<file path="src/rtl/xbar_pkg.sv">
// Shared sizing constants and helpers for the 8x8 crossbar scheduler.
package xbar_pkg;

   localparam int unsigned NPORT            = 8;
   localparam int unsigned IDXW             = 3;
   localparam int unsigned AW               = 4;
   localparam int unsigned ADDR_INVALID_BIT = AW - 1;

   function automatic logic [NPORT-1:0] onehot(input logic [IDXW-1:0] idx);
      logic [NPORT-1:0] v;
      v      = '0;
      v[idx] = 1'b1;
      return v;
   endfunction

   // Returns {found, idx}: first set bit of reqvec at or above ptr, wrapping to 0.
   function automatic logic [IDXW:0] rr_pick(input logic [NPORT-1:0] reqvec,
                                             input logic [IDXW-1:0]  ptr);
      logic            found;
      logic [IDXW-1:0] idx;
      logic [IDXW-1:0] cand;
      found = 1'b0;
      idx   = '0;
      for (int k = 0; k < NPORT; k++) begin
         cand = ptr + k[IDXW-1:0];
         if (!found && reqvec[cand]) begin
            found = 1'b1;
            idx   = cand;
         end
      end
      return {found, idx};
   endfunction

endpackage

</file>
<file path="src/rtl/xbar_scheduler_rr_arb_slice.sv">
// Round-robin arbiter for one output port; owns that output's priority pointer.
module rr_arb_slice
   import xbar_pkg::*;
(
   input  logic             clock,
   input  logic             reset_n,
   input  logic [NPORT-1:0] req,
   input  logic             full,
   output logic             win,
   output logic [IDXW-1:0]  win_idx
);

   logic [IDXW-1:0] ptr_q, ptr_d;
   logic [IDXW:0]   pick;

   always_comb begin
      pick    = rr_pick(req, ptr_q);
      win     = pick[IDXW] & ~full;
      win_idx = pick[IDXW-1:0];
      ptr_d   = ptr_q;
      if (win) begin
         ptr_d = win_idx + 1'b1;
      end
   end

   always_ff @(posedge clock or negedge reset_n) begin
      if (!reset_n) begin
         ptr_q <= '0;
      end else begin
         ptr_q <= ptr_d;
      end
   end

endmodule

</file>
<file path="src/rtl/xbar_scheduler.sv">
// Crossbar scheduler: latches one request per input, arbitrates per output,
// registers grant / mux select / FIFO push.
module xbar_scheduler
   import xbar_pkg::*;
(
   input  logic                    clock,
   input  logic                    reset_n,
   input  logic [NPORT-1:0]        req_vld,
   input  logic [NPORT*AW-1:0]     req_addr,
   input  logic [NPORT-1:0]        fifo_full,
   output logic [NPORT-1:0]        pend,
   output logic [NPORT*NPORT-1:0]  grant,
   output logic [NPORT*IDXW-1:0]   grant_idx,
   output logic [NPORT-1:0]        push,
   output logic [NPORT-1:0]        drop
);

   logic [NPORT-1:0]       pend_q, pend_d;
   logic [NPORT-1:0]       drop_q, drop_d;
   logic [NPORT-1:0]       push_q, push_d;
   logic [IDXW-1:0]        dest_q [NPORT];
   logic [IDXW-1:0]        dest_d [NPORT];
   logic [NPORT*NPORT-1:0] grant_q, grant_d;
   logic [NPORT*IDXW-1:0]  gidx_q, gidx_d;

   logic [NPORT-1:0]       cand [NPORT];
   logic [NPORT-1:0]       win;
   logic [IDXW-1:0]        win_idx [NPORT];
   logic [NPORT-1:0]       taken;

   always_comb begin
      for (int j = 0; j < NPORT; j++) begin
         cand[j] = '0;
         for (int i = 0; i < NPORT; i++) begin
            cand[j][i] = pend_q[i] && (dest_q[i] == j[IDXW-1:0]);
         end
      end
   end

   for (genvar j = 0; j < NPORT; j++) begin : g_arb
      rr_arb_slice u_arb (
         .clock   (clock),
         .reset_n (reset_n),
         .req     (cand[j]),
         .full    (fifo_full[j]),
         .win     (win[j]),
         .win_idx (win_idx[j])
      );
   end

   // An input has a single destination, so at most one output can take it.
   always_comb begin
      taken = '0;
      for (int j = 0; j < NPORT; j++) begin
         if (win[j]) begin
            taken = taken | onehot(win_idx[j]);
         end
      end
   end

   always_comb begin
      logic [AW-1:0] addr;
      addr   = '0;
      pend_d = pend_q & ~taken;
      drop_d = '0;
      dest_d = dest_q;
      for (int i = 0; i < NPORT; i++) begin
         addr = req_addr[i*AW +: AW];
         if (req_vld[i]) begin
            if (addr[ADDR_INVALID_BIT]) begin
               drop_d[i] = 1'b1;
            end else if (!pend_q[i] || taken[i]) begin
               pend_d[i] = 1'b1;
               dest_d[i] = addr[IDXW-1:0];
            end else begin
               drop_d[i] = 1'b1;
            end
         end
      end
   end

   always_comb begin
      grant_d = '0;
      gidx_d  = '0;
      push_d  = win;
      for (int j = 0; j < NPORT; j++) begin
         if (win[j]) begin
            grant_d[j*NPORT +: NPORT] = onehot(win_idx[j]);
            gidx_d[j*IDXW +: IDXW]    = win_idx[j];
         end
      end
   end

   always_ff @(posedge clock or negedge reset_n) begin
      if (!reset_n) begin
         pend_q  <= '0;
         drop_q  <= '0;
         push_q  <= '0;
         grant_q <= '0;
         gidx_q  <= '0;
         for (int i = 0; i < NPORT; i++) begin
            dest_q[i] <= '0;
         end
      end else begin
         pend_q  <= pend_d;
         drop_q  <= drop_d;
         push_q  <= push_d;
         grant_q <= grant_d;
         gidx_q  <= gidx_d;
         for (int i = 0; i < NPORT; i++) begin
            dest_q[i] <= dest_d[i];
         end
      end
   end

   assign pend      = pend_q;
   assign drop      = drop_q;
   assign push      = push_q;
   assign grant     = grant_q;
   assign grant_idx = gidx_q;

endmodule

</file>
<file path="config.mk">
export PLATFORM = ihp-sg13g2
export DESIGN_NAME = xbar_scheduler
export DESIGN_NICKNAME = d
export VERILOG_FILES = /design/src/rtl/xbar_pkg.sv /design/src/rtl/xbar_scheduler_rr_arb_slice.sv /design/src/rtl/xbar_scheduler.sv
export SDC_FILE = /design/constraint.sdc
export NUM_CORES = 1
export LEC_CHECK = 0
export ABC_CLOCK_PERIOD_IN_PS = 2630
export BUFFER_PORTS_ARGS = -buffer_cell sg13g2_buf_2
export CAP_MARGIN = 40
export CORE_ASPECT_RATIO = 1.2
export CORE_MARGIN = 35
export CORE_UTILIZATION = 57
export CTS_BUF_LIST = sg13g2_buf_8
export CTS_CLUSTER_SIZE = 6
export DETAILED_ROUTE_END_ITERATION = 7
export PLACE_DENSITY = 0.8
export SYNTH_ARGS = -nofsm -noshare
export SYNTH_HDL_FRONTEND = slang
export SYNTH_SLANG_ARGS = --single-unit
</file>
<file path="constraint.sdc">
create_clock -name clock -period 2.63 [get_ports clock]
set_input_delay 0.3945 -clock clock [delete_from_list [all_inputs] [get_ports clock]]
set_output_delay 0.3945 -clock clock [all_outputs]
set_load 0.05 [all_outputs]
</file>
# ---- Yosys cells after proc, flatten, opt, wreduce, memory -nomap -nowiden
# Index checks and enable logic that the tools add are counted.
# W data, S select, Z words.
dict set report totals {
  regBits 160
  inputBits 50
  output_inout_bits 112
  word_cells 813
}
dict set report classes {
  n_addsub 64
  order_cmp 80
  n_eq_ne 56
  muxes 343
  n_bitwise 33
  n_reduce_logical 216
}
# cell count
set op_table {}
lappend op_table {{$lt A3 B4 Y1 const B} 72}
lappend op_table {{$mux W3} 72}
lappend op_table {{$bmux W1 S3} 64}
lappend op_table {{$mux W1} 184}
lappend op_table {{$logic_and A1 B1 Y1} 128}
lappend op_table {{$mux W8} 15}
lappend op_table {{$add A3 B3 Y3 const B} 32}
lappend op_table {{$eq A3 B3 Y1 const B} 32}
lappend op_table {{$logic_not A1 Y1} 64}
lappend op_table {{$or A8 B8 Y8} 7}
lappend op_table {{$add A3 B1 Y3 const B} 16}
lappend op_table {{$add A3 B2 Y3 const B} 16}
lappend op_table {{$eq A3 B2 Y1 const B} 16}
lappend op_table {{$demux W1 S3} 8}
lappend op_table {{$eq A3 B1 Y1 const B} 8}
lappend op_table {{$ge A3 B1 Y1 const B} 8}
lappend op_table {{$logic_not A3 Y1} 8}
lappend op_table {{$reduce_and A3 Y1} 8}
lappend op_table {{$not A1 Y1} 16}
lappend op_table {{$and A1 B1 Y1} 8}
lappend op_table {{$and A8 B8 Y8} 1}
lappend op_table {{$logic_or A1 B1 Y1} 8}
lappend op_table {{$not A8 Y8} 1}

# ---- Depth between registers and ports, before layout
# Gate-level depths: netlist of the first run.
dict set report logic_depth {
  depth_word 50
  depth_mapped 20
  ltp_nobuf 14
}

# ---- Modules after synthesis
# From an unflattened synthesis of the first run, not the netlist that was laid out.
dict set report unflattened {
  cells_unflattened 1766
  hier_area_um2 28230.6
}
# mod instances cells_each area_per_inst_um2 seq_area_each_um2
set modules_own_cells {}
lappend modules_own_cells {rr_arb_slice 8 155 2227.7 147.0}
lappend modules_own_cells {xbar_scheduler 1 526 10408.7 6662.5}

# ---- Least setup slack after synthesis of the first run
# No wires, ideal clock.
dict set report synth_path {
  path_kind {reg-to-reg}
  startpoint {reg pend_q[2] (netlist: pend[2])}
  endpoint {reg dest_q[9] in the netlist's numbering}
  setup_ns 0.122
  arrival_time_ns 2.488
  t_required_ns 2.508
  setup_slack_ns 0.020
  stages_incl_launch_ff 19
  n_path_buf 6
  synth_period_minus_slack_ns 2.610
  path_cell_list {dfrbpq_1 buf_16 nor2b_2 buf_8 and2_2 buf_8 mux4_1 buf_4 a22oi_1 buf_8 nand4_1 a221oi_1 buf_8 a21oi_2 a22oi_1 nand2b_2 nand4_1 o21ai_1 mux2_1}
}
dict set report synth_via {
  elab_chain_cells 46
  word_cells_on_any_way 441
  classes_between {order compare (16); mux (280); bitwise (15); reduce/logical (130)}
}
# element line
set synth_lines {}
lappend synth_lines {{from (decl)} xbar_scheduler.sv:18} ;# logic [NPORT-1:0] pend_q, pend_d;
lappend synth_lines {{from (signal assigned)} xbar_scheduler.sv:105} ;# pend_q <= pend_d;
lappend synth_lines {{$logic_and A1 B1 Y1} xbar_scheduler.sv:35} ;# cand[j][i] = pend_q[i] && (dest_q[i] == j[IDXW-1:0]);
lappend synth_lines {{$bmux W1 S3} xbar_pkg.sv:26} ;# if (!found && reqvec[cand]) begin
lappend synth_lines {{$mux W1 (implied by the code)} xbar_pkg.sv:26}
lappend synth_lines {{$mux W1} xbar_pkg.sv:26}
lappend synth_lines {{$logic_not A1 Y1} xbar_pkg.sv:26}
lappend synth_lines {{$logic_and A1 B1 Y1} xbar_pkg.sv:26}
lappend synth_lines {{$mux W1} xbar_pkg.sv:26}
lappend synth_lines {{$logic_not A1 Y1} xbar_pkg.sv:26}
lappend synth_lines {{(+30 left out)} -}
lappend synth_lines {{$or A8 B8 Y8} xbar_scheduler.sv:56} ;# taken = taken | onehot(win_idx[j]);
lappend synth_lines {{$mux W8} xbar_scheduler.sv:55} ;# if (win[j]) begin
lappend synth_lines {{$or A8 B8 Y8} xbar_scheduler.sv:56}
lappend synth_lines {{$mux W8} xbar_scheduler.sv:55}
lappend synth_lines {{$or A8 B8 Y8} xbar_scheduler.sv:56}
lappend synth_lines {{$mux W8 *} xbar_scheduler.sv:55}
lappend synth_lines {{$logic_or A1 B1 Y1 *} xbar_scheduler.sv:72} ;# end else if (!pend_q[i] || taken[i]) begin
lappend synth_lines {{$reduce_and A3 Y1 (no source line) *} -}
lappend synth_lines {{to (signal, indexed assignment)} xbar_scheduler.sv:111} ;# dest_q[i] <= dest_d[i];
lappend synth_lines {{to (decl)} xbar_scheduler.sv:21} ;# logic [IDXW-1:0] dest_q [NPORT];
# Every way passes the cells marked *; elsewhere a longest branch is shown, timed or not. The select of a mux whose other input is x is not followed.
# A chain may end at the register's enable or synchronous reset.

# ---- Worst setup path after layout of the first run
dict set report layout_path {
  startpoint {reg dest_q[5] in the netlist's numbering}
  endpoint {reg dest_q[11] in the netlist's numbering}
}
dict set report layout_via {
  elab_chain_cells 47
  word_cells_on_any_way 449
  classes_between {order compare (16); eq/ne (7); mux (280); bitwise (15); reduce/logical (131)}
}
# element line
set layout_lines {}
lappend layout_lines {{$logic_not A3 Y1} xbar_scheduler.sv:35}
lappend layout_lines {{$logic_and A1 B1 Y1} xbar_scheduler.sv:35}
lappend layout_lines {{$bmux W1 S3} xbar_pkg.sv:26}
lappend layout_lines {{$mux W1 (implied by the code)} xbar_pkg.sv:26}
lappend layout_lines {{$mux W1} xbar_pkg.sv:26}
lappend layout_lines {{$logic_not A1 Y1} xbar_pkg.sv:26}
lappend layout_lines {{$logic_and A1 B1 Y1} xbar_pkg.sv:26}
lappend layout_lines {{$mux W1} xbar_pkg.sv:26}
lappend layout_lines {{(+31 left out)} -}
lappend layout_lines {{$or A8 B8 Y8} xbar_scheduler.sv:56}
lappend layout_lines {{$mux W8} xbar_scheduler.sv:55}
lappend layout_lines {{$or A8 B8 Y8} xbar_scheduler.sv:56}
lappend layout_lines {{$mux W8} xbar_scheduler.sv:55}
lappend layout_lines {{$or A8 B8 Y8} xbar_scheduler.sv:56}
lappend layout_lines {{$mux W8 *} xbar_scheduler.sv:55}
lappend layout_lines {{$logic_or A1 B1 Y1 *} xbar_scheduler.sv:72}
lappend layout_lines {{$reduce_and A3 Y1 (no source line) *} -}
# Marks and branches as above.

==> flow_metrics.tcl, run 1 <==
set metrics [dict create \
    cts_tree "done" \
    n_tap_cell 0 \
    fp-row-count 64 \
    internal-power_mw 13.7 \
    dr.pass1.iters 5 \
    seq_area_frac_synth 0.272 \
    worstHoldPathType "input port to flip-flop" \
    yosys_register_bits 160 \
    cts_root_buffer "buf_8" \
    syn_inst 1795 \
    power_leakage_nw 1290 \
    antenna_found_initial 0 \
    layout.area.seq_sq_um 7890 \
    layout_setup_ws_ps -123 \
    wl_per_cell_microns 34.3 \
    nFillCells 2314 \
    nNetsFinal 2348 \
    cap_violations 0 \
    fp.dieH_microns 316 \
    drv_fanout 1 \
    swShare 0.431 \
    area_delta_synth_final_pct 14.7 \
    grt_pass1_wl_microns 107000 \
    core_area_sq_um 49600 \
    drc 0 \
    grt_max_degree 17 \
    crit_path_end_kind "flip-flop" \
    fin_crit_ps 2750 \
    clock_latency_ps 320 \
    clk_pin_slew_worst_paths_ps 30 \
    irDropWorstVdd_mv 8.85 \
    slew_viol_final 0 \
    wl_metal3_microns 32100 \
    crit_arrival_ps 2950 \
    min_period_over_period 1.05 \
    outcome "complete, but fails checks" \
    clkSinkCount 160 \
    vias 16800 \
    synth_nets 1845 \
    avgSynthCellArea_sq_um 16.0 \
    holdWs_ps 233 \
    critPathMaxFanout 6 \
    initial_core_util 0.580 \
    grt_usage 0.106 \
    yosys_warnings 1 \
    h-tree-depth 5 \
    cp-start-kind "flip-flop" \
    layout-drive-gt1-share 0.267 \
    drtIter0Drc 1925 \
    slew_headroom 0.867 \
    drt_wl_total_microns 78700 \
    clockBufferDepth 3 \
    die_x_microns 275 \
    dpl.hpwl_microns 59900 \
    wl_metal4_microns 10100 \
    antenna_cells 0 \
    final_hold_viol_count 0 \
    multi_input_area_sq_um 17000 \
    numCtsBuffers 49 \
    routedLengthmetal2_microns 36300 \
    p_comb_frac 0.700 \
    port_buffers 161 \
    place_ws_ps -418 \
    pin_count 162 \
    fmax_ghz 0.363 \
    pwr-share-seq 0.211 \
    overflow 0 \
    vias_per_cell 7.33 \
    fin_skew_ps 10.6 \
    setup_viol 24 \
    gp_congestion 0.595 \
    fin_setup_tns_ps -1700 \
    synth_cell_type_count 44 \
    synth_area_sq_um 28800 \
    power.net_switching_mw 10.3 \
    drtAntennaViolNets 0 \
    pwr-share-clk 0.089 \
    tightest_slew_ps 334 \
    cp_data_required_time_ps 2830 \
    power.density_nw_per_um2 727 \
    crit_type "flip-flop to flip-flop" \
    grt_pass1_vias 14700 \
    power_mw 24.0 \
    synth_top_flop_cell "dfrbpq_1" \
    die-area_sq_um 87000 \
    violations "max-fanout violations, negative setup slack" \
    rsz0062_at_grt "yes" \
]
[flip-flops by register name, indices dropped and copies added (netlist names)]
name	count
dest_q	24
drop	8
g_arb.u_arb.ptr_q	24
grant	64
grant_idx	24
pend	8
push	8
[final timing paths]
kind                       cells past startpoint                   start  slack [ps]                endpoint
setup / recovery                              19   dest_q[5]$_DFFE_PN0P_        -120  dest_q[11]$_DFFE_PN0P_
min in group asynchronous                      1                 reset_n         390     grant[38]$_DFF_PN0_
hold / removal                                 2              req_vld[3]         230       drop[3]$_DFF_PN0_
max in group asynchronous                      5                 reset_n        1530     grant[59]$_DFF_PN0_
hold reg to reg                                1  dest_q[17]$_DFFE_PN0P_         350  dest_q[17]$_DFFE_PN0P_
setup reg to reg                              19   dest_q[5]$_DFFE_PN0P_        -120  dest_q[11]$_DFFE_PN0P_
[final cells by class]
class                           instances  area share
Clock buffer                           49      0.0350
Inverter                               96      0.0173
Multi-Input combinational cell       1264       0.515
Sequential cell                       160       0.239
Timing Repair Buffer                  727       0.194
[critical path: stages, from the launching register on]
cell,delay [ps]
dfrbpq_2,200
buf_8,80
nor2b_2,40
buf_8,80
buf_1,100
nand3_1,80
nand4_1,150
buf_2,140
nor4_1,160
or4_1,190
buf_1,100
a22oi_1,80
mux2_1,160
a22oi_1,190
nand3b_1,130
buf_4,110
nand4_1,160
o21ai_1,170
buf_2,140
mux2_1,170
[through the flow]
stage | utilization | cell area, sq um | instances
6_report | 0.666 | 33000 | 2296
5_1_grt | 0.666 | 33000 | 2296
4_1_cts | 0.626 | 31000 | 2147
3_5_place_dp | 0.593 | 29400 | 2062
3_3_place_gp | 0.593 | 29400 | 2062
2_1_floorplan | - | 28800 | 1795
[Yosys cell counts, types with 2 or more instances]
| cell type | n | area share |
|---|---|---|
| and4_1 | 25 | 0.013 |
| nor2_1 | 106 | 0.027 |
| or3_1 | 7 | 0.0031 |
| mux4_1 | 113 | 0.15 |
| a22oi_1 | 38 | 0.014 |
| nor4_1 | 14 | 0.0053 |
| inv_4 | 2 | 0.00076 |
| nor3_1 | 31 | 0.0098 |
| nor2b_2 | 18 | 0.0079 |
| buf_16 | 4 | 0.0063 |
| xnor2_1 | 22 | 0.011 |
| nand4_1 | 54 | 0.020 |
| and2_2 | 4 | 0.0015 |
| nand2_1 | 145 | 0.037 |
| buf_2 | 84 | 0.026 |
| a21oi_1 | 67 | 0.021 |
| a21o_1 | 23 | 0.010 |
| inv_1 | 82 | 0.016 |
| and2_1 | 78 | 0.025 |
| nand3b_1 | 17 | 0.0075 |
| buf_1 | 48 | 0.012 |
| nor2b_1 | 24 | 0.0076 |
| dfrbpq_1 | 160 | 0.27 |
| or2_1 | 26 | 0.0082 |
| a21oi_2 | 9 | 0.0045 |
| buf_8 | 60 | 0.049 |
| xor2_1 | 8 | 0.0040 |
| nand3_1 | 72 | 0.023 |
| a221oi_1 | 48 | 0.024 |
| o21ai_1 | 104 | 0.033 |
| nand2b_2 | 3 | 0.0015 |
| or4_1 | 6 | 0.0030 |
| nor4_2 | 6 | 0.0045 |
| nand2b_1 | 45 | 0.014 |
| inv_2 | 12 | 0.0030 |
| buf_4 | 79 | 0.040 |
| mux2_2 | 5 | 0.0035 |
| nand2_2 | 13 | 0.0049 |
| and3_1 | 22 | 0.0097 |
| nor2_2 | 13 | 0.0049 |
| mux2_1 | 95 | 0.060 |
[logic make-up (layout without fill, tap and decap cells)]
| group | Yosys count | in the layout | share of synthesized area |
|---|---|---|---|
| buffers and inverters | 371 | 872 | 0.153 |
| flip-flops | 160 | 160 | 0.272 |
| multiplexers | 213 | 213 | 0.213 |
| AO/OA/AOI/OAI | 290 | 290 | 0.108 |
| XOR/XNOR | 30 | 30 | 0.0151 |
| AND/OR/NAND/NOR | 731 | 731 | 0.238 |
[metal layers]
metal	up-vias	track usage	part of all wire
Metal1	7565	-	-
Metal5	-	0	0.0021
Metal3	1344	0.158	0.41
Metal4	32	0.0134	0.13
Metal2	7880	0.264	0.46
[cell usage in the layout (no fill, tap or decap), types with 22 or more instances in the layout]
cell	n
nor2b_2	27
nand2_2	41
and4_1	22
nand4_1	54
buf_4	29
inv_1	77
nand2b_1	40
buf_2	266
a21oi_1	56
and2_1	65
a221oi_1	48
dfrbpq_2	29
mux2_1	85
dfrbpq_1	131
xnor2_1	22
o21ai_1	104
nor2_1	86
buf_8	75
nor3_1	22
a22oi_1	38
or2_1	26
buf_1	406
nor2_2	33
mux4_1	113
nand2_1	117
nand3_1	72
[power by group through the flow]
stage	clock network, mW	logic (mW)	registers [mW]
finish	2.14	16.8	5.07
global route	2.25	17.8	5.12
global placement	0	14.1	4.97
CTS	2.14	14.9	4.98
detailed placement	0	14.5	4.98
floorplan	0	11.6	5.52
[repair_timing]
item	in CTS	in global routing
pin swaps	26	116
hold buffers	0	0
gates resized for setup	33	215
endpoints found under the setup margin	30	40
setup buffers	36	154
endpoints found under the hold margin	0	0
Note: power is estimated with default switching activity, not from simulation.
==> run 2: changes to the inputs <==
--- a/config.mk
+++ b/config.mk
@@ -10,11 +10,10 @@
 export CAP_MARGIN = 40
 export CORE_ASPECT_RATIO = 1.2
 export CORE_MARGIN = 35
-export CORE_UTILIZATION = 57
-export CTS_BUF_LIST = sg13g2_buf_8
+export CORE_UTILIZATION = 56
 export CTS_CLUSTER_SIZE = 6
 export DETAILED_ROUTE_END_ITERATION = 7
-export PLACE_DENSITY = 0.8
+export PLACE_DENSITY = 0.79
 export SYNTH_ARGS = -nofsm -noshare
 export SYNTH_HDL_FRONTEND = slang
 export SYNTH_SLANG_ARGS = --single-unit
==> flow_metrics.tcl, run 2 (synthesis gave the netlist of run 1 again) <==
set metrics [dict create \
    outcome "complete, but fails checks" \
    violations "max-fanout violations, negative setup slack" \
    drt_wl_total_microns 80700 \
    dpl.hpwl_microns 60800 \
    grt_pass1_vias 15100 \
    crit_arrival_ps 3040 \
    worstHoldPathType "input port to flip-flop" \
    cts_tree "done" \
    critPathMaxFanout 6 \
    gp_congestion 0.581 \
    wl_per_cell_microns 34.1 \
    wl_metal4_microns 10400 \
    antenna_cells 0 \
    cts_root_buffer "buf_8" \
    n_tap_cell 0 \
    setup_viol 28 \
    min_from "req_vld[7]" \
    cp-start-kind "flip-flop" \
    area_delta_synth_final_pct 17.8 \
    crit_slowest_cell "a221oi_1" \
    slew_viol_final 0 \
    initial_core_util 0.576 \
    antenna_found_initial 0 \
    vias 17200 \
    routedLengthmetal2_microns 37100 \
    final_hold_viol_count 0 \
    drc 0 \
    critPathLaunch "pend[7]$_DFF_PN0_" \
    p_comb_frac 0.688 \
    cap_violations 0 \
    grt_max_degree 17 \
    drtIter0Drc 1733 \
    largest_register_ffs 64 \
    clockBufferDepth 3 \
    fin_skew_ps 13.4 \
    clk_pin_slew_worst_paths_ps 40 \
    worstPathCellList "buf_8 > nor2b_2 > buf_1 > nand2_2 > mux4_1 > buf_1 > a221oi_1 > o21ai_1 > a221oi_1 > buf_1 > or2_1 > a221oi_1 > a221oi_1 > nand4_1 > o21ai_1 > buf_2 > mux2_1" \
    numCtsBuffers 49 \
    min_period_over_period 1.06 \
    cts-hold-fix-buffers 0 \
    reg2reg_from "pend[7]$_DFF_PN0_" \
    clock_latency_ps 380 \
    drtAntennaViolNets 0 \
    internal-power_mw 14.3 \
    clkSinkCount 160 \
    design_area_sq_um 33900 \
    slowest_delay_ps 260 \
    final_common_cell "buf_1" \
    power_leakage_nw 1280 \
    grt_usage 0.107 \
    fmax_ghz 0.360 \
    vias_per_cell 7.27 \
    wl_metal3_microns 32900 \
    fp.dieH_microns 318 \
    holdPathStages 3 \
    core_area_sq_um 49900 \
    power.net_switching_mw 10.6 \
    power.density_nw_per_um2 735 \
    die-area_sq_um 88100 \
    fin_crit_ps 2780 \
    rsz0062_at_grt "yes" \
    grt_pass1_wl_microns 110000 \
    tightest_slew_ps 371 \
    nNetsFinal 2419 \
    pwr-share-seq 0.204 \
    overflow 0 \
    layout-drive-gt1-share 0.260 \
    h-tree-depth 5 \
    port_buffers 161 \
    slew_headroom 0.852 \
    die_x_microns 277 \
    mostFrequentLayoutCells "buf_1, buf_2, dfrbpq_1" \
    fp-row-count 64 \
    cp_data_required_time_ps 2890 \
    pwr-share-clk 0.108 \
    irDropWorstVdd_mv 18.4 \
    crit_path_end_kind "flip-flop" \
    path_common_cell "a221oi_1" \
    pin_count 162 \
    drv_fanout 1 \
    reg2reg_depth 17 \
    place_ws_ps -278 \
    swShare 0.425 \
    layout_setup_ws_ps -150 \
    dr.pass1.iters 5 \
    dpl-instance-area_sq_um 29900 \
    crit_type "flip-flop to flip-flop" \
]
## run 2: cell count changes in the layout (fill, tap and decap cells not counted), moves of 9 or more
cell / delta
buf_16: +16
buf_1: +73
buf_2: -9
buf_4: +10
buf_8: -19
## run 2: layer usage
layer / up-vias / track usage / part of all wire
Metal1: 7723 / - / -
Metal3: 1397 / 0.161 / 0.41
Metal5: - / 0.000661 / 0.0040
Metal4: 44 / 0.0137 / 0.13
Metal2: 8046 / 0.263 / 0.46
## run 2: critical path: cells and delay by family (launching register included)
family | cells | cell delay, ps
flops | 1 | 190
mux | 2 | 420
simple gates | 4 | 520
compound gates | 6 | 960
buf+inv | 5 | 560
## run 2: worst paths after layout
kind | to | slack, ps
min in group asynchronous | grant[1]$_DFF_PN0_ | 290
hold reg to reg | g_arb[4].u_arb.ptr_q[1]$_DFFE_PN0P_ | 330
setup / recovery | dest_q[15]$_DFFE_PN0P_ | -150
hold / removal | drop[7]$_DFF_PN0_ | 170
setup reg to reg | dest_q[15]$_DFFE_PN0P_ | -150
max in group asynchronous | g_arb[2].u_arb.ptr_q[2]$_DFFE_PN0P_ | 1570
## run 2: through the flow
step / hold WS (ps) / std cells / total power, mW / TNS, ps / util
2_1_floorplan: 360 / 1795 / 17.1 / 0 / -
3_3_place_gp: 325 / 2117 / 19.5 / -2810 / 0.598
3_5_place_dp: 337 / 2117 / 19.8 / -4030 / 0.598
4_1_cts: 141 / 2225 / 23.0 / -41.6 / 0.642
5_1_grt: 132 / 2367 / 26.1 / -6290 / 0.679
6_report: 165 / 2367 / 24.9 / -2240 / 0.679
## run 2: final cells by class
class	count	area (sq um)
multi-input combinational	1264	17000
sequential	160	7890
clock buffer	49	1500
timing repair buffer	798	6920
inverter	96	566
fill	2244	16000
## run 2: power groups by stage
stage / Combinational, mW / Clock (mW) / Sequential (mW)
detailed placement: 14.8 / 0 / 5.01
floorplan: 11.6 / 0 / 5.52
finish: 17.1 / 2.68 / 5.08
global placement: 14.5 / 0 / 4.98
CTS: 15.3 / 2.68 / 5.00
global route: 18.2 / 2.79 / 5.13
## run 2: repair_timing
action,4_1_cts,5_1_grt
setup endpoints to repair,34,40
endpoints found under the hold margin,0,0
resized for setup,56,188
pin swaps,37,97
setup buffers,59,153
==> run 3: changes to the inputs <==
--- a/config.mk
+++ b/config.mk
@@ -5,15 +5,15 @@
 export SDC_FILE = /design/constraint.sdc
 export NUM_CORES = 1
 export LEC_CHECK = 0
-export ABC_CLOCK_PERIOD_IN_PS = 2630
+export ABC_CLOCK_PERIOD_IN_PS = 3100
 export BUFFER_PORTS_ARGS = -buffer_cell sg13g2_buf_2
 export CAP_MARGIN = 40
 export CORE_ASPECT_RATIO = 1.2
 export CORE_MARGIN = 35
-export CORE_UTILIZATION = 56
+export CORE_UTILIZATION = 62
 export CTS_CLUSTER_SIZE = 6
 export DETAILED_ROUTE_END_ITERATION = 7
-export PLACE_DENSITY = 0.79
+export PLACE_DENSITY = 0.83
 export SYNTH_ARGS = -nofsm -noshare
 export SYNTH_HDL_FRONTEND = slang
 export SYNTH_SLANG_ARGS = --single-unit
==> constraint.sdc (replaced) <==
create_clock -name clock -period 3.1 [get_ports clock]
set_input_delay 0.465 -clock clock [delete_from_list [all_inputs] [get_ports clock]]
set_output_delay 0.465 -clock clock [all_outputs]
set_load 0.05 [all_outputs]
==> flow_metrics.tcl, run 3 (synthesis gave the netlist of run 1 again) <==
set metrics [dict create \
    cap_violations 0 \
    critPathBufInv 2 \
    pwr-share-seq 0.238 \
    r2r_setup_slack_ps 140 \
    worstPathCellList "and2_1 > nand2_1 > mux4_1 > mux2_2 > and4_1 > nor3_1 > a221oi_1 > a21o_1 > buf_1 > nand3b_1 > nand4_1 > buf_2 > o21ai_1 > mux2_1" \
    cp_top_family "simple AND/OR/NAND/NOR gates" \
    die-area_sq_um 81600 \
    routedLengthmetal2_microns 31400 \
    setup_viol 0 \
    drt_wl_total_microns 68800 \
    swShare 0.434 \
    pwr-share-clk 0.123 \
    largest_register_ffs 64 \
    power_mw 18.3 \
    final_common_cell "buf_2" \
    crit_arrival_ps 3210 \
    wl_per_cell_microns 36.4 \
    core_area_sq_um 45300 \
    mostFrequentLayoutCells "buf_2, dfrbpq_1, nand2_1" \
    port_buffers 161 \
    initial_core_util 0.635 \
    outcome "complete, but fails checks" \
    grt_pass1_wl_microns 101000 \
    grt_pass1_vias 13600 \
    worstHoldPathType "input port to flip-flop" \
    fmax_ghz 0.338 \
    clk_pin_slew_worst_paths_ps 30 \
    slew_headroom 0.841 \
    layout_setup_ws_ps 143 \
    layout-drive-gt1-share 0.180 \
    power_leakage_nw 1190 \
    slowest_delay_ps 320 \
    overflow 0 \
    crit_type "flip-flop to flip-flop" \
    reg2reg_from "pend[5]$_DFF_PN0_" \
    wl_metal3_microns 29400 \
    clkSinkCount 160 \
    clockBufferDepth 3 \
    reg2reg_to "dest_q[19]$_DFFE_PN0P_" \
    fp-row-count 61 \
    fin_crit_ps 2960 \
    h-tree-depth 5 \
    critPathMaxFanout 8 \
    area_delta_synth_final_pct 1.65 \
    nFillCells 2245 \
    fin_skew_ps 11.8 \
    antenna_cells 0 \
    dpl.hpwl_microns 55500 \
    critPathLaunch "pend[5]$_DFF_PN0_" \
    wl_metal4_microns 7780 \
    drtAntennaViolNets 0 \
    drtIter0Drc 1671 \
    crit_path_end_kind "flip-flop" \
    vias 14700 \
    antenna_found_initial 0 \
    grt_usage 0.105 \
    power.net_switching_mw 7.93 \
    die_x_microns 267 \
    cp-start-kind "flip-flop" \
    clock_latency_ps 380 \
    endpoint "dest_q[19]$_DFFE_PN0P_" \
    power.density_nw_per_um2 625 \
    reg2reg_depth 14 \
    gp_congestion 0.585 \
    drc 0 \
    dr.pass1.iters 5 \
    final_hold_viol_count 0 \
    internal-power_mw 10.3 \
    irDropWorstVdd_mv 11.9 \
    drv_fanout 1 \
    fp.dieH_microns 306 \
    grt_max_degree 17 \
    crit_slowest_cell "nand3b_1" \
    holdWs_ps 244 \
    design_area_sq_um 29200 \
    final_core_util 0.646 \
    tightest_slew_ps 399 \
    slew_viol_final 0 \
    vias_per_cell 7.78 \
    nNetsFinal 1943 \
    dpl-instance-area_sq_um 27400 \
    cts_root_buffer "buf_8" \
    min_period_over_period 0.954 \
    numCtsBuffers 49 \
    n_tap_cell 0 \
    p_comb_frac 0.640 \
    violations "max-fanout violations" \
    cts_tree "done" \
    crit_cells 14 \
    pin_count 162 \
    place_ws_ps -197 \
    cp_data_required_time_ps 3350 \
]
-- run 3: cell types whose count changed in the layout (fill, tap and decap cells not counted), moves of 22 or more --
cell	change
buf_1	-343
nand2_2	-24
buf_2	-79
nand2_1	+24
dfrbpq_1	+26
buf_8	-22
dfrbpq_2	-26
buf_4	-32
-- run 3: area by class of cell --
cell class | instances | area (sq um) | share of cell area
clock buffer | 49 | 1500 | 0.0514
sequential | 160 | 7840 | 0.268
timing repair buffer | 322 | 2730 | 0.0933
multi-input combinational | 1264 | 16600 | 0.568
inverter | 96 | 555 | 0.0190
-- run 3: worst min path at each step --
stage | from | endpoint | slack [ps] | depth (start not counted)
after global routing | req_vld[4] | drop[4]$_DFF_PN0_ | 200 | 2
after floorplan | g_arb[3].u_arb.ptr_q[2]$_DFFE_PN0P_ | g_arb[3].u_arb.ptr_q[2]$_DFFE_PN0P_ | 360 | 3
final | req_vld[4] | drop[4]$_DFF_PN0_ | 240 | 2
after CTS | req_vld[4] | drop[4]$_DFF_PN0_ | 200 | 2
after global placement | g_arb[5].u_arb.ptr_q[2]$_DFFE_PN0P_ | g_arb[5].u_arb.ptr_q[2]$_DFFE_PN0P_ | 280 | 2
after detailed placement | g_arb[5].u_arb.ptr_q[2]$_DFFE_PN0P_ | g_arb[5].u_arb.ptr_q[2]$_DFFE_PN0P_ | 290 | 2
-- run 3: power by group through the flow --
| stage | sequential (mW) | combinational, mW | clock (mW) |
|---|---|---|---|
| global route | 4.40 | 12.5 | 2.34 |
| detailed placement | 4.34 | 11.1 | 0 |
| CTS | 4.32 | 11.3 | 2.25 |
| global placement | 4.31 | 10.9 | 0 |
| finish | 4.34 | 11.7 | 2.24 |
| floorplan | 4.68 | 9.83 | 0 |
-- run 3: per-stage QoR --
stage / TNS, ps / std cells
final: 0 / 1891
after detailed placement: -577 / 1819
after global placement: -494 / 1819
after CTS: 0 / 1870
after floorplan: 0 / 1795
after global routing: -108 / 1891
-- run 3: timing repair --
| item | in CTS | in global routing |
|---|---|---|
| gates resized for setup | 0 | 19 |
| endpoints found under the setup margin | 3 | 27 |
| hold endpoints to repair | 0 | 0 |
| gates cloned | 0 | 0 |
| setup buffers | 2 | 21 |
| hold buffers | 0 | 0 |
| pin swaps | 1 | 19 |
-- run 3: metal layers --
| metal | up-vias | GRT usage | share of wire |
|---|---|---|---|
| Metal1 | 6751 | - | - |
| Metal2 | 6850 | 0.259 | 0.46 |
| Metal3 | 1074 | 0.161 | 0.43 |
| Metal4 | 45 | 0.0123 | 0.11 |
| Metal5 | - | 0 | 0.0040 |
